## config.mk

```make
export PLATFORM = ihp-sg13g2
export DESIGN_NAME = hazard_unit
export DESIGN_NICKNAME = d
export VERILOG_FILES = /design/src/rtl/hazard_unit_pkg.sv /design/src/rtl/hazard_unit.sv
export SDC_FILE = /design/constraint.sdc
export NUM_CORES = 1
export LEC_CHECK = 0
export BUFFER_PORTS_ARGS = -buffer_cell sg13g2_buf_2
export CAP_MARGIN = 20
export CORE_MARGIN = 25
export CORE_UTILIZATION = 45
export DETAILED_ROUTE_END_ITERATION = 10
export PLACE_DENSITY = 0.72
export SYNTH_ARGS = -nofsm -noshare
export SYNTH_HDL_FRONTEND = slang
export SYNTH_SLANG_ARGS = --single-unit
export TNS_END_PERCENT = 100
```

## constraint.sdc

```tcl
create_clock -name clk -period 1.9 [get_ports clk]
set_input_delay 0.19 -clock clk [delete_from_list [all_inputs] [get_ports clk]]
set_output_delay 0.19 -clock clk [all_outputs]
set_load 0.005 [all_outputs]
```

## src/rtl/hazard_unit_pkg.sv

```systemverilog
`default_nettype none
// ============================================================================
//  Module   : hazard_unit_pkg
//  Brief    : Shared pipeline definitions for the hazard unit: controller
//             state encoding, load-writeback select code, wait-timeout default.
//  Revision : 1.0 - initial release
// ============================================================================
package hazard_unit_pkg;

    // Hazard controller states
    typedef enum logic [1:0] {
        ST_RUN      = 2'd0,
        ST_LDUSE    = 2'd1,
        ST_MEMWAIT  = 2'd2,
        ST_REDIRECT = 2'd3
    } hz_state_t;

    // ex_wbsel code selecting data-memory load writeback
    localparam logic [1:0] WB_MEM_DEFAULT = 2'b01;

    // Longest tolerated memory wait, in cycles, before forced release
    localparam int unsigned MEM_TIMEOUT_DEFAULT = 255;

    // Width of the memory wait counter and of the stall counter
    localparam int unsigned WAIT_CNT_W  = 16;
    localparam int unsigned STALL_CNT_W = 16;

endpackage : hazard_unit_pkg
`default_nettype wire

```

## src/rtl/hazard_unit.sv

```systemverilog
`default_nettype none
// ============================================================================
//  Module   : hazard_unit
//  Brief    : Pipeline hazard controller. Detects load-use and memory-wait
//             hazards and PC redirects, drives stall / PC hold / flush, flags
//             memory waits that never complete and counts stalled cycles.
//  Revision : 1.0 - initial release
// ============================================================================
module hazard_unit
    import hazard_unit_pkg::*;
#(
    parameter logic [1:0]  WB_MEM      = WB_MEM_DEFAULT,
    parameter int unsigned MEM_TIMEOUT = MEM_TIMEOUT_DEFAULT
) (
    input  logic        clk,
    input  logic        rst,            // asynchronous, active-low
    input  logic [4:0]  id_rs1addr,
    input  logic [4:0]  id_rs2addr,
    input  logic        id_uses_rs1,
    input  logic        id_uses_rs2,
    input  logic [4:0]  ex_rdaddr,
    input  logic        ex_regwr,
    input  logic [1:0]  ex_wbsel,
    input  logic        ex_willjmp,
    input  logic        mem_req,
    input  logic        mem_ready,
    output logic        stall,
    output logic        pc_hold,
    output logic        flush_if,
    output logic        flush_id,
    output logic        mem_timeout,
    output logic [15:0] stall_count
);

    // Counter value at which the current wait cycle is the last tolerated one
    localparam logic [WAIT_CNT_W-1:0] C_TIMEOUT_LAST = WAIT_CNT_W'(MEM_TIMEOUT - 1);
    localparam logic [STALL_CNT_W-1:0] C_STALL_MAX   = {STALL_CNT_W{1'b1}};

    hz_state_t              state_q, state_d;
    logic [WAIT_CNT_W-1:0]  wait_cnt_q, wait_cnt_d;
    logic                   mem_timeout_q, mem_timeout_d;
    logic                   release_q, release_d;   // cycle right after a timeout
    logic [STALL_CNT_W-1:0] stall_count_q, stall_count_d;

    logic w_luh;
    logic w_mw;
    logic w_mw_eff;
    logic w_stall_raw;
    logic w_flush_raw;

    // Hazard detection from the ID/EX/MEM stage signals
    always_comb begin
        w_luh = ex_regwr && (ex_wbsel == WB_MEM) && (ex_rdaddr != 5'd0) &&
                ((id_uses_rs1 && (id_rs1addr == ex_rdaddr)) ||
                 (id_uses_rs2 && (id_rs2addr == ex_rdaddr)));
        w_mw  = mem_req && !mem_ready;
        // The stuck access is abandoned in the release cycle, so its request is ignored
        w_mw_eff = w_mw && !release_q;
    end

    // Next-state, wait counter and raw command decode
    always_comb begin
        state_d       = state_q;
        wait_cnt_d    = wait_cnt_q;
        mem_timeout_d = mem_timeout_q;
        release_d     = 1'b0;
        w_stall_raw   = 1'b0;
        w_flush_raw   = 1'b0;
        case (state_q)
            ST_RUN, ST_LDUSE: begin
                if (w_mw_eff) begin
                    w_stall_raw = 1'b1;
                    state_d     = ST_MEMWAIT;
                    wait_cnt_d  = WAIT_CNT_W'(1);
                end else if (ex_willjmp) begin
                    w_flush_raw = 1'b1;
                    state_d     = ST_REDIRECT;
                end else if ((state_q == ST_RUN) && w_luh) begin
                    // In LDUSE the EX bubble still carries the load's rd, so luh is masked
                    w_stall_raw = 1'b1;
                    state_d     = ST_LDUSE;
                end else begin
                    state_d = ST_RUN;
                end
            end
            ST_REDIRECT: begin
                // ID holds a squashed slot: only a memory wait matters here
                if (w_mw_eff) begin
                    w_stall_raw = 1'b1;
                    state_d     = ST_MEMWAIT;
                    wait_cnt_d  = WAIT_CNT_W'(1);
                end else begin
                    state_d = ST_RUN;
                end
            end
            ST_MEMWAIT: begin
                // EX is frozen, so a pending jump is re-evaluated once back in RUN
                w_stall_raw = 1'b1;
                if (mem_ready) begin
                    state_d    = ST_RUN;
                    wait_cnt_d = '0;
                end else if (wait_cnt_q >= C_TIMEOUT_LAST) begin
                    mem_timeout_d = 1'b1;
                    release_d     = 1'b1;
                    state_d       = ST_RUN;
                    wait_cnt_d    = '0;
                end else begin
                    wait_cnt_d = wait_cnt_q + WAIT_CNT_W'(1);
                end
            end
            default: begin
                state_d    = ST_RUN;
                wait_cnt_d = '0;
            end
        endcase
    end

    // Outputs forced low while reset is asserted
    always_comb begin
        stall    = w_stall_raw && rst;
        pc_hold  = w_stall_raw && rst;
        flush_if = w_flush_raw && rst;
        flush_id = w_flush_raw && rst;
    end

    // Saturating count of stalled cycles
    always_comb begin
        stall_count_d = stall_count_q;
        if (stall && (stall_count_q != C_STALL_MAX)) begin
            stall_count_d = stall_count_q + STALL_CNT_W'(1);
        end
    end

    // State and counter registers
    always_ff @(posedge clk or negedge rst) begin
        if (!rst) begin
            state_q       <= ST_RUN;
            wait_cnt_q    <= '0;
            mem_timeout_q <= 1'b0;
            release_q     <= 1'b0;
            stall_count_q <= '0;
        end else begin
            state_q       <= state_d;
            wait_cnt_q    <= wait_cnt_d;
            mem_timeout_q <= mem_timeout_d;
            release_q     <= release_d;
            stall_count_q <= stall_count_d;
        end
    end

    assign mem_timeout = mem_timeout_q;
    assign stall_count = stall_count_q;

endmodule : hazard_unit
`default_nettype wire

```

**Word-level counts from Yosys, hierarchy flattened**

Index checks and enable logic that the tools add are counted.

- Register bits after elaboration: 36
- Bits in latches: 0
- Memory bits (writable): 0
- Memory bits (read-only): 0
- Output and inout bits: 21
- Memories: 0

- Add/subtract/negate cells: 2
- $mul: 0
- Divide/modulo/power cells: 0
- $lt $le $gt $ge: 1
- Equal/unequal tests: 9
- Shift operators: 0
- Muxes and demuxes: 22
- Bitwise logic cells: 1
- Reductions and logical operators: 19

Operator list:

| kind | number |
|---|---|
| 2-to-1 mux 16 bit | 3 |
| adder 16 x 1 -> 16 bit (second input constant) | 2 |
| case mux 16 bit (2 select lines) | 1 |
| greater-or-equal comparator 16 x 8 -> 1 bit (second input constant) | 1 |
| != test 16 bit (second input constant) | 1 |
| logical AND 1 bit | 11 |
| 2-to-1 mux 1 bit | 11 |
| equality test 5 bit | 2 |
| 2-to-1 mux 2 bit | 5 |
| case mux 2 bit (3 select lines) | 1 |
| nonzero test 5 bit | 1 |
| equality test 2 x 1 -> 1 bit (second input constant) | 2 |
| equality test 2 bit (second input constant) | 2 |
| != test 3 bit (second input constant) | 1 |
| case mux 1 bit (3 select lines) | 1 |
| AND reduction 3 bit | 1 |
| OR reduction 3 bit | 1 |
| zero test 1 bit | 2 |
| zero test 2 bit | 1 |
| != test 2 x 1 -> 1 bit (second input constant) | 1 |
| OR reduction 2 bit | 1 |
| logical OR 1 bit | 1 |
| inverter 1 bit | 1 |

**Logic depth before layout (Yosys ltp)**

Gate-level depths: netlist of run 1.

- Depth in word-level cells: 11
- Depth in mapped cells: 7
- Mapped depth without buffers: 6

**Worst setup path before layout of run 1**

OpenSTA, ideal clock, no wires.

- Kind: input port to flip-flop
- Start point: input port ex_rdaddr[3]
- End point: register stall_count_q[9], in the netlist stall_count[9]
- Library setup time: 123 ps
- Arrival time: 1125 ps
- Required time: 1777 ps
- Slack: 652 ps
- Cell stages on the path: 7
- Buffers on the path: 1
- Cells stage by stage: xor2_1 -> nor4_2 -> a221oi_1 -> nor4_2 -> buf_8 -> nand3_1 -> xnor2_1

- Cells in the longest elaborated chain, start to end: 11
- Elaborated cells between the ends (all ways): 15
- Those cells by class: eq/ne (2); mux (4); reduce/logical (9)

RTL lines:

| element | line | source |
|---|---|---|
| start: declaration | hazard_unit.sv:21 | `input logic [4:0] ex_rdaddr,` |
| equality test 5 bit (on tied branches) | hazard_unit.sv:54, hazard_unit.sv:55 |  |
| logical AND 1 bit (on tied branches) | hazard_unit.sv:54, hazard_unit.sv:55 |  |
| logical OR 1 bit | hazard_unit.sv:54 | `((id_uses_rs1 && (id_rs1addr == ex_rdaddr)) \|\|` |
| logical AND 1 bit (*) | hazard_unit.sv:53 | `w_luh = ex_regwr && (ex_wbsel == WB_MEM) && (ex_rdaddr != 5'd0) &&` |
| logical AND 1 bit (*) | hazard_unit.sv:78 | `end else if ((state_q == ST_RUN) && w_luh) begin` |
| 2-to-1 mux 1 bit (*) | hazard_unit.sv:78 |  |
| 2-to-1 mux 1 bit (*) | hazard_unit.sv:75 | `end else if (ex_willjmp) begin` |
| 2-to-1 mux 1 bit (*) | hazard_unit.sv:71 | `if (w_mw_eff) begin` |
| case mux 1 bit (3 select lines) (*) | hazard_unit.sv:69 | `case (state_q)` |
| logical AND 1 bit (*) | hazard_unit.sv:120 | `stall = w_stall_raw && rst;` |
| logical AND 1 bit (*) | hazard_unit.sv:129 | `if (stall && (stall_count_q != C_STALL_MAX)) begin` |
| end signal: assignment | hazard_unit.sv:147 | `stall_count_q <= stall_count_d;` |
| end: declaration | hazard_unit.sv:43 | `logic [STALL_CNT_W-1:0] stall_count_q, stall_count_d;` |

Every way passes the cells marked *; elsewhere a longest branch is shown, timed or not.
A chain may end at the register's enable or synchronous reset.

**Final worst setup path of run 1**

- Start point: register state_q[1]
- End point: register stall_count_q[9], in the netlist stall_count[9]

- Cells in the longest elaborated chain, start to end: 8
- Elaborated cells between the ends (all ways): 12
- Those cells by class: eq/ne (3); mux (4); reduce/logical (5)

RTL lines:

| element | line | source |
|---|---|---|
| start: declaration | hazard_unit.sv:39 | `hz_state_t state_q, state_d;` |
| start signal: assignment | hazard_unit.sv:143 | `state_q <= state_d;` |
| zero test 2 bit | hazard_unit.sv:69, hazard_unit.sv:78 |  |
| logical AND 1 bit | hazard_unit.sv:78 |  |
| 2-to-1 mux 1 bit | hazard_unit.sv:78 |  |
| 2-to-1 mux 1 bit | hazard_unit.sv:75 |  |
| 2-to-1 mux 1 bit | hazard_unit.sv:71 |  |
| case mux 1 bit (3 select lines) (*) | hazard_unit.sv:69 |  |
| logical AND 1 bit (*) | hazard_unit.sv:120 |  |
| logical AND 1 bit (*) | hazard_unit.sv:129 |  |

Marked as above.

==> metrics.md, run 1 <==
| Metric | Value |
|---|---|
| Num ports | `46` |
| Hold_buf cts | `0` |
| Chip Height | `127 um` |
| RD Place Congestion | `0.519` |
| Mapped cell area | `2700 um^2` |
| Worst Path Arrival | `1.60 ns` |
| Setup repair bufs after CTS | `0` |
| Core ar. | `5810 um^2` |
| Vias in the first global route | `1259` |
| Setup ws final | `0.372 ns` |
| First-pass GRT wire length | `8420 um` |
| Clock-pin slew on the worst setup and hold paths | `0.05 ns` |
| CTS Sinks | `28` |
| Syn Nets | `180` |
| Delay-heaviest family, CP | `simple AND/OR/NAND/NOR gates` |
| Worst setup SP type | `register` |
| Die area | `16200 um^2` |
| Tapcell Cnt | `0` |
| Worst Hold Class | `in2async` |
| HPWL reported at the end of detailed placement | `4670 um` |
| FILL cells | `318` |
| Max_cap viols | `0` |
| Max-slew violation count | `0` |
| Tcrit/Tclk final | `80.4%` |
| CTS Buffer Depth | `2` |
| Final instance area | `3170 um^2` |
| Die width | `127 um` |
| Total grt overflow | `0` |
| Kind of critical path | `reg2reg` |
| Area post-placement | `3100 um^2` |
| Total Routing Usage GR | `4.78%` |
| Pleak | `181 nW` |
| Clk root buf | `buf_4` |
| Vias per cell | `5.97` |
| Seq/Total Area, Yosys | `50.8%` |
| DRT Wirelength | `5520 um` |
| CP max stage cell | `nor4_2` |
| Yosys top cell area share | `50.8%` |
| Crit path buf inv count | `1` |
| Synth area leaders | `dfrbpq_1, xnor2_1, xor2_1, nor2_1, nand3_1` |
| Fin Clk Skew | `0.00365 ns` |
| DRC | `0` |
| Setup tns final | `0 ns` |
| Drt initial violations | `73` |
| Total power | `0.00138 W` |
| Worst-path maximum fanout | `8` |
| CTS tree | `built` |
| Initial antenna violation count | `0` |
| Area leader, netlist | `dfrbpq_1` |
| Endpoints failing setup | `0` |
| Vias | `1230` |
| Post-synth cell types | `24` |
| Largest net degree at the start of global routing | `9` |
| Worst skew pair latency | `0.19 ns` |
| CTS buffer count | `5` |
| Worst EP required | `1.98 ns` |
| Status | `finished clean` |
| Min Clock Period, post-route | `1.53 ns` |
| Worst VDD drop | `4.78 mV` |
| N_diodes | `0` |
| Ys Warns | `1` |
| Element type at the critical path end | `register` |
| Post-cts repair resize count | `0` |
| Routed len/inst | `26.8 um` |
| Post-synthesis register bit count | `28` |
| RSZ-0062 raised after global routing | `no` |
| Antenna viol nets, final | `0` |
| Mean post-synth cell area | `17.4 um^2` |
| Largest stage delay, worst path | `0.26 ns` |
| WHS | `0.201 ns` |
| Max-fanout violation count | `0` |
| Place WS | `0.282 ns` |
| CP cell instances | `nand2b_1, nor4_1, a21oi_1, nor4_2, buf_1, nand3_1, xnor2_1` |
| Synth Instances | `155` |
| Starting Density | `46.5%` |
| Power Density | `437 nW/um^2` |
| H-tree levels | `2` |
| Slew margin rel. | `87.2%` |
| Pin slew with the least headroom to its limit | `0.321 ns` |
| Fin. Hold Viols | `0` |
| Synth-to-Final Area Change | `17.5%` |
| First-pass DRT Iterations | `4` |
| Share of cells above drive strength 1 | `25.7%` |
| Port bufs | `45` |
| FP Rows | `20` |
| Post-layout nets | `233` |
| Fmax | `0.654 GHz` |
==> synth_stat cells, drive strengths merged <==
| cell | instances |
|---|---|
| a21oi | 6 |
| a221oi | 1 |
| a22oi | 2 |
| and2 | 6 |
| and3 | 2 |
| and4 | 1 |
| buf | 4 |
| dfrbpq | 28 |
| inv | 6 |
| mux2 | 1 |
| nand2 | 9 |
| nand2b | 6 |
| nand3 | 11 |
| nand4 | 7 |
| nor2 | 16 |
| nor2b | 1 |
| nor3 | 4 |
| nor4 | 6 |
| o21ai | 10 |
| or2 | 1 |
| xnor2 | 17 |
| xor2 | 10 |
==> per-layer routing <==
| metal | routed length (um) | up-vias | GRT usage [%] |
|---|---|---|---|
| Metal4 | 163 | 0 | 0 |
| Metal5 | 0 | - | 0 |
| Metal3 | 2200 | 30 | 6.85 |
| Metal2 | 3160 | 538 | 13.0 |
| Metal1 | - | 662 | - |
==> flip-flops by register name, indices dropped and copies added, names as in the netlist <==
name	flops
stall_count	16
wait_cnt_q	8
state_q	2
mem_timeout	1
release_q	1
==> worst paths after layout <==
kind / from / end / slack (ns) / cells past startpoint
hold / removal: rst / wait_cnt_q[7] / 0.20 / 1
hold reg to reg: stall_count[6] / stall_count[6] / 0.30 / 1
setup / recovery: state_q[1] / stall_count[9] / 0.37 / 7
setup reg to reg: state_q[1] / stall_count[9] / 0.37 / 7
max in group asynchronous: rst / stall_count[3] / 1.21 / 3
min in group clk: ex_willjmp / state_q[0] / 0.21 / 3
==> area by class of cell <==
cell class	count	area [um^2]	area share [%]
clock buffers	5	72.6	2.29
inverters	6	32.7	1.03
multi-input cells	117	1250	39.4
flip-flops and latches	28	1370	43.2
repair buffers	50	445	14.0
==> placed cells by master, fill, tap and decap left out, types with 2 or more instances in the layout <==
master and instances:
xor2_1 10, and3_1 2, xnor2_1 17, inv_1 6, nor4_2 3, nor2_1 16, buf_4 5, nor3_1 4
buf_2 45, nand2b_1 6, o21ai_1 10, nand4_1 7, buf_1 5, and2_1 6, a21oi_1 6, nor4_1 3
nand3_1 11, nand2_1 9, a22oi_1 2, dfrbpq_1 28
==> worst register-to-register path: stages (launching register included) <==
cell and delay (ns):
dfrbpq_1 0.23, nand2b_1 0.10, nor4_1 0.18, a21oi_1 0.13, nor4_2 0.26, buf_1 0.23, nand3_1 0.16, xnor2_1 0.12
==> power breakdown <==
group | switching, W | internal, W
combinational | 0.000107 | 0.0000990
clock | 0.000118 | 0.0000974
sequential | 0.0000642 | 0.000899
total | 0.000289 | 0.00110
==> cell families after synthesis <==
logic type / after synthesis / synth area share (%)
AND/OR/NAND/NOR: 70 / 24.4
flip-flops: 28 / 50.8
XOR/XNOR: 27 / 14.5
AO/OA/AOI/OAI: 19 / 6.72
buffers and inverters: 10 / 2.89
multiplexers: 1 / 0.672
==> metrics by stage <==
step                cells  utilization, %
global placement      201            53.4
finish                206            54.6
detailed placement    201            53.4
floorplan             155               -
CTS                   206            54.6
global route          206            54.6
(Power assumes the default switching activity.)
==> inputs of run 2 (changes only) <==
PLACE_DENSITY = 0.75   (was 0.72)
clock period = 1.3 ns   (was 1.9 ns; I/O delays follow)
==> metrics.md, run 2 (synthesized netlist as in run 1, its figures left out) <==
| Metric | Value |
|---|---|
| First-pass GRT wire length | `8330 um (-1.0%)` |
| Drt initial violations | `94 (+29%)` |
| Vias in the first global route | `1360 (+8.0%)` |
| Worst skew pair latency | `0.19 ns (about the same)` |
| Fin. Hold Viols | `0 (unchanged)` |
| CTS tree | `built` |
| Die area | `16200 um^2 (unchanged)` |
| Tapcell Cnt | `0 (unchanged)` |
| Num ports | `46 (unchanged)` |
| Worst Hold Class | `in2async` |
| Worst Path Arrival | `1.15 ns (-0.45 ns)` |
| Share of cells above drive strength 1 | `26.6% (+0.91 points)` |
| Worst setup SP type | `register` |
| Max reg flops | `16 (unchanged)` |
| Synth-to-Final Area Change | `25.3%` |
| N_diodes | `0 (unchanged)` |
| Routed len/inst | `23.8 um (-11%)` |
| CTS buffer count | `5 (unchanged)` |
| Min Clock Period, post-route | `1.28 ns` |
| Most frequent cells in the layout | `buf_2, dfrbpq_1, buf_1` |
| Crit path buf inv count | `1 (unchanged)` |
| Pleak | `167 nW (-7.9%)` |
| Delay-heaviest family, CP | `simple AND/OR/NAND/NOR gates` |
| Final core occ | `58.3% (+3.7 points)` |
| Die width | `127 um (unchanged)` |
| Multi-input gate area | `1280 um^2 (+2.6%)` |
| Max-fanout violation count | `0 (unchanged)` |
| Max_cap viols | `0 (unchanged)` |
| Fin Clk Skew | `0.00451 ns (+0.000869 ns)` |
| Core ar. | `5810 um^2 (unchanged)` |
| FP Rows | `20 (unchanged)` |
| Initial antenna violation count | `0 (unchanged)` |
| Starting Density | `46.5% (unchanged)` |
| Chip Height | `127 um (unchanged)` |
| Worst VDD drop | `4.58 mV (-4.2%)` |
| Total power | `0.00209 W (+51%)` |
| First-pass DRT Iterations | `4 (unchanged)` |
| Total grt overflow | `0 (unchanged)` |
| Setup ws final | `0.0172 ns (-0.354 ns)` |
| Worst path depth | `6 (-1)` |
| Most common cell after layout, fill and taps aside | `buf_2` |
| Element type at the critical path end | `primary output` |
| RSZ-0062 raised after global routing | `yes` |
| Clock-pin slew on the worst setup and hold paths | `0.05 ns (about the same)` |
| DRT Wirelength | `5450 um (-1.1%)` |
| Status | `finished clean` |
| Power Density | `618 nW/um^2 (+41%)` |
| DRC | `0 (unchanged)` |
| HPWL reported at the end of detailed placement | `4480 um (-4.0%)` |
| Place WS | `-0.0373 ns (-0.319 ns)` |
| Clk root buf | `buf_4` |
| Vias per cell | `5.51 (-7.8%)` |
| Vias | `1261 (+2.5%)` |
| CTS Buffer Depth | `2 (unchanged)` |
| Antenna viol nets, final | `0 (unchanged)` |
| RD Place Congestion | `0.524 (+0.94%)` |
| Pin slew with the least headroom to its limit | `0.227 ns (-0.0943 ns)` |
| Kind of critical path | `reg2out` |
| Largest stage delay, worst path | `0.19 ns (-0.07 ns)` |
| Worst-path maximum fanout | `3 (-5)` |
| Slew margin rel. | `91.0% (+3.8 points)` |
| Largest net degree at the start of global routing | `9 (unchanged)` |
| Post-layout nets | `256 (+9.9%)` |
| Tcrit/Tclk final | `98.7%` |
| CTS Sinks | `28 (unchanged)` |
| CP max stage cell | `dfrbpq_2` |
| Seq. cell area | `1370 um^2 (+0.13%)` |
| Fmax | `0.780 GHz` |
| Worst EP required | `1.17 ns (-0.81 ns)` |
| Total Routing Usage GR | `4.63% (-0.16 points)` |
| Port bufs | `45 (unchanged)` |
| Max-slew violation count | `0 (unchanged)` |
| Endpoints failing setup | `0 (unchanged)` |
| R2R depth | `8 (+1)` |
| CP cell instances | `nand2b_1, nor4_2, nand2_1, o21ai_1, and2_1, buf_2` |
| FILL cells | `330 (+3.8%)` |
| Hold_buf cts | `0 (unchanged)` |
| H-tree levels | `2 (unchanged)` |
[run 2: changes by cell type in the layout (fill, tap and decap cells not counted), sizes merged]
cell	previous run	this run
buf	55	78
[run 2: path summary, 6_finish.rpt]
kind / slack (ns) / to / from
worst max-delay path: 0.02 / pc_hold / state_q[1]
worst min-delay path: 0.13 / stall_count[1] / rst
worst max register to register: 0.04 / stall_count[11] / stall_count[8]
worst min register to register: 0.30 / stall_count[6] / stall_count[6]
max in group asynchronous: 0.70 / stall_count[14] / rst
min in group clk: 0.15 / state_q[0] / ex_willjmp
[run 2: layout make-up]
| class | instances | area share [%] |
|---|---|---|
| Sequential cell | 28 | 40.6 |
| Multi-Input combinational cell | 117 | 37.9 |
| Timing Repair Buffer | 73 | 18.4 |
| Clock buffer | 5 | 2.14 |
| Inverter | 6 | 0.965 |
[run 2: repair_timing]
item                                    CTS  global route
setup buffers                             0             7
endpoints found under the setup margin    2            15
gates cloned                              0             0
hold endpoints to repair                  0             0
resized for setup                         1             5
pin swaps                                 0             7
[run 2: power by group]
group	switching, W	internal, W
sequential	0.0000501	0.00132
combinational	0.000222	0.000192
clock	0.000168	0.000142
total	0.000440	0.00165
[run 2: per-layer routing]
| layer | up-vias | routed length (um) | GRT usage, % | part of all wire, % |
|---|---|---|---|---|
| Metal1 | 706 | - | - | - |
| Metal5 | - | 0 | 0 | 0 |
| Metal4 | 0 | 17 | 0 | 0.31 |
| Metal3 | 8 | 2240 | 6.87 | 41 |
| Metal2 | 547 | 3200 | 12.3 | 59 |
[run 2: stage by stage]
step / std cells / cell area (um^2) / setup TNS (ns) / hold WS (ns)
2_1_floorplan: 155 / 2700 / 0 / 0.227
3_3_place_gp: 217 / 3220 / 0 / 0.283
3_5_place_dp: 217 / 3220 / -0.0914 / 0.298
4_1_cts: 222 / 3300 / 0 / 0.128
5_1_grt: 229 / 3380 / -0.442 / 0.124
6_report: 229 / 3380 / 0 / 0.133
==> inputs of run 3 (changes only) <==
CORE_UTILIZATION = 46   (was 45)
PLACE_DENSITY = 0.76   (was 0.75)
SETUP_SLACK_MARGIN = 0.3   (was not set)
==> metrics.md, run 3 (synthesized netlist as in run 1, its figures left out) <==
| Metric | Value |
|---|---|
| Hold_buf cts | `0 (unchanged)` |
| Finished Layout Cells | `239 (+4.4%)` |
| Pleak | `140 nW (-16%)` |
| Tapcell Cnt | `0 (unchanged)` |
| Status | `finished clean` |
| Worst setup SP type | `register` |
| Place WS | `-0.0607 ns (-0.0234 ns)` |
| Power Internal | `0.00169 W (+2.7%)` |
| Fin. Hold Viols | `0 (unchanged)` |
| Clk pwr share | `16.4% (+1.5 points)` |
| Vias per cell | `5.79 (+5.2%)` |
| Worst EP required | `1.38 ns (+0.21 ns)` |
| Kind of critical path | `reg2reg` |
| Post-layout nets | `263 (+2.7%)` |
| Chip Height | `127 um (-0.66%)` |
| Vias in the first global route | `1360 (unchanged)` |
| CTS tree | `built` |
| DRC | `0 (unchanged)` |
| Combinational Power Share | `20.0% (+0.2 points)` |
| WHS | `0.135 ns (+0.00192 ns)` |
| Clk root buf | `buf_4` |
| Worst VDD drop | `4.00 mV (-13%)` |
| Min Clock Period, post-route | `1.24 ns (-0.0467 ns)` |
| Pin slew with the least headroom to its limit | `0.229 ns (+0.00267 ns)` |
| Num ports | `46 (unchanged)` |
| Sw Pwr | `0.000482 W (+9.5%)` |
| Element type at the critical path end | `register` |
| DRT Wirelength | `5990 um (+9.8%)` |
| Setup ws final | `0.0639 ns (+0.0467 ns)` |
| Port bufs | `45 (unchanged)` |
| Tcrit/Tclk final | `95.1% (-3.6 points)` |
| Max-slew violation count | `0 (unchanged)` |
| Die area | `16000 um^2 (-1.3%)` |
| HPWL reported at the end of detailed placement | `4580 um (+2.2%)` |
| Fin Clk Skew | `0.00414 ns (-0.000376 ns)` |
| Antenna viol nets, final | `0 (unchanged)` |
| N_diodes | `0 (unchanged)` |
| Fmax | `0.809 GHz (+3.8%)` |
| Share of cells above drive strength 1 | `37.7% (+11 points)` |
| Placed cell count | `207 (-4.6%)` |
| Routed len/inst | `25.1 um (+5.2%)` |
| Worst Hold Class | `in2reg` |
| Max_cap viols | `0 (unchanged)` |
| Worst skew pair latency | `0.20 ns (about the same)` |
| Sequential power share | `63.6% (-1.7 points)` |
| FP Rows | `19 (-5.0%)` |
| Synth-to-Final Area Change | `31.5%` |
| Final instance area | `3550 um^2 (+4.9%)` |
| Most frequent cells in the layout | `buf_2, buf_1, xnor2_1, dfrbpq_1` |
| FILL cells | `270 (-18%)` |
| H-tree levels | `2 (unchanged)` |
| Worst-path maximum fanout | `7 (+4)` |
| Total Routing Usage GR | `5.02% (+0.40 points)` |
| RD Place Congestion | `0.536 (+2.2%)` |
| Starting Density | `49.6% (+3.1 points)` |
| Total power | `0.00218 W (+4.2%)` |
| Max-fanout violation count | `0 (unchanged)` |
| Core ar. | `5450 um^2 (-6.2%)` |
| CTS Sinks | `28 (unchanged)` |
| RSZ-0062 raised after global routing | `yes` |
| CTS Buffer Depth | `2 (unchanged)` |
| Endpoints failing setup | `0 (unchanged)` |
| Area post-placement | `3170 um^2 (-1.6%)` |
| Slew margin rel. | `90.9% (-0.11 points)` |
| Largest net degree at the start of global routing | `9 (unchanged)` |
| Initial antenna violation count | `0 (unchanged)` |
| First-pass DRT Iterations | `4 (unchanged)` |
| Most common cell after layout, fill and taps aside | `buf_2` |
| Seq. cell area | `1390 um^2 (+1.3%)` |
| Clock-pin slew on the worst setup and hold paths | `0.05 ns (about the same)` |
| Vias | `1385 (+9.8%)` |
| Multi-input gate area | `1350 um^2 (+5.5%)` |
| Power Density | `613 nW/um^2 (-0.69%)` |
| Die width | `127 um (-0.66%)` |
| CTS buffer count | `5 (unchanged)` |
| First-pass GRT wire length | `8880 um (+6.7%)` |
| Total grt overflow | `0 (unchanged)` |
| Drt initial violations | `78 (-17%)` |
| Max reg flops | `16 (unchanged)` |
| Worst Path Arrival | `1.32 ns (+0.17 ns)` |
| Switch share | `22.1% (+1.1 points)` |
run 3: cell count changes in the layout (fill, tap and decap cells not counted), sizes merged:
| cell | delta |
|---|---|
| buf | +10 |
run 3: per-layer routing:
layer	wire (um)	part of all wire (%)	global-route usage, %	vias up
Metal1	-	-	-	721
Metal2	3450	58	13.7	612
Metal3	2290	38	7.16	52
Metal4	248	4.1	0	0
Metal5	0	0	0	-
run 3: per-stage QoR:
step | util [%] | TNS (ns)
after floorplan | - | 0
after global placement | 58.2 | 0
after detailed placement | 58.2 | -0.244
after CTS | 62.3 | 0
after global routing | 65.2 | -0.0189
final | 65.2 | 0
run 3: area by class of cell:
class	instances	share of cell area, %
Clock buffer	8	2.66
Sequential cell	28	39.2
Inverter	6	0.920
Multi-Input combinational cell	117	38.1
Timing Repair Buffer	80	19.1
run 3: what timing repair did:
action / in CTS / in global routing
pin swaps: 9 / 8
setup endpoints to repair: 25 / 28
resized for setup: 14 / 18
setup buffers: 12 / 12
run 3: path summary, 6_finish.rpt:
path                                 from         endpoint  slack [ns]  cells past startpoint
max reg2reg                stall_count[9]  stall_count[11]        0.06                      8
min in group asynchronous             rst  stall_count[11]        0.17                      1
min reg2reg                stall_count[3]   stall_count[3]        0.30                      1
min                            ex_willjmp       state_q[0]        0.14                      3
max                        stall_count[9]  stall_count[11]        0.06                      8
max in group asynchronous             rst    wait_cnt_q[3]        0.63                      3
run 3: power groups by stage:
| stage | Clock, W | Sequential [W] | Combinational (W) |
|---|---|---|---|
| 6_report | 0.000356 | 0.00138 | 0.000435 |
| 5_1_grt | 0.000396 | 0.00140 | 0.000481 |
| 4_1_cts | 0.000367 | 0.00138 | 0.000400 |
| 3_5_place_dp | 0 | 0.00142 | 0.000334 |
| 3_3_place_gp | 0 | 0.00141 | 0.000325 |
| 2_1_floorplan | 0 | 0.00141 | 0.000175 |
run 3: worst max-delay path: stages, from the launching register on:
cell and delay (ns):
dfrbpq_2 0.20, nand4_1 0.17, nor4_2 0.20, and3_1 0.17, nor4_2 0.06, buf_2 0.12
buf_4 0.10, nand2_2 0.03, xnor2_1 0.08
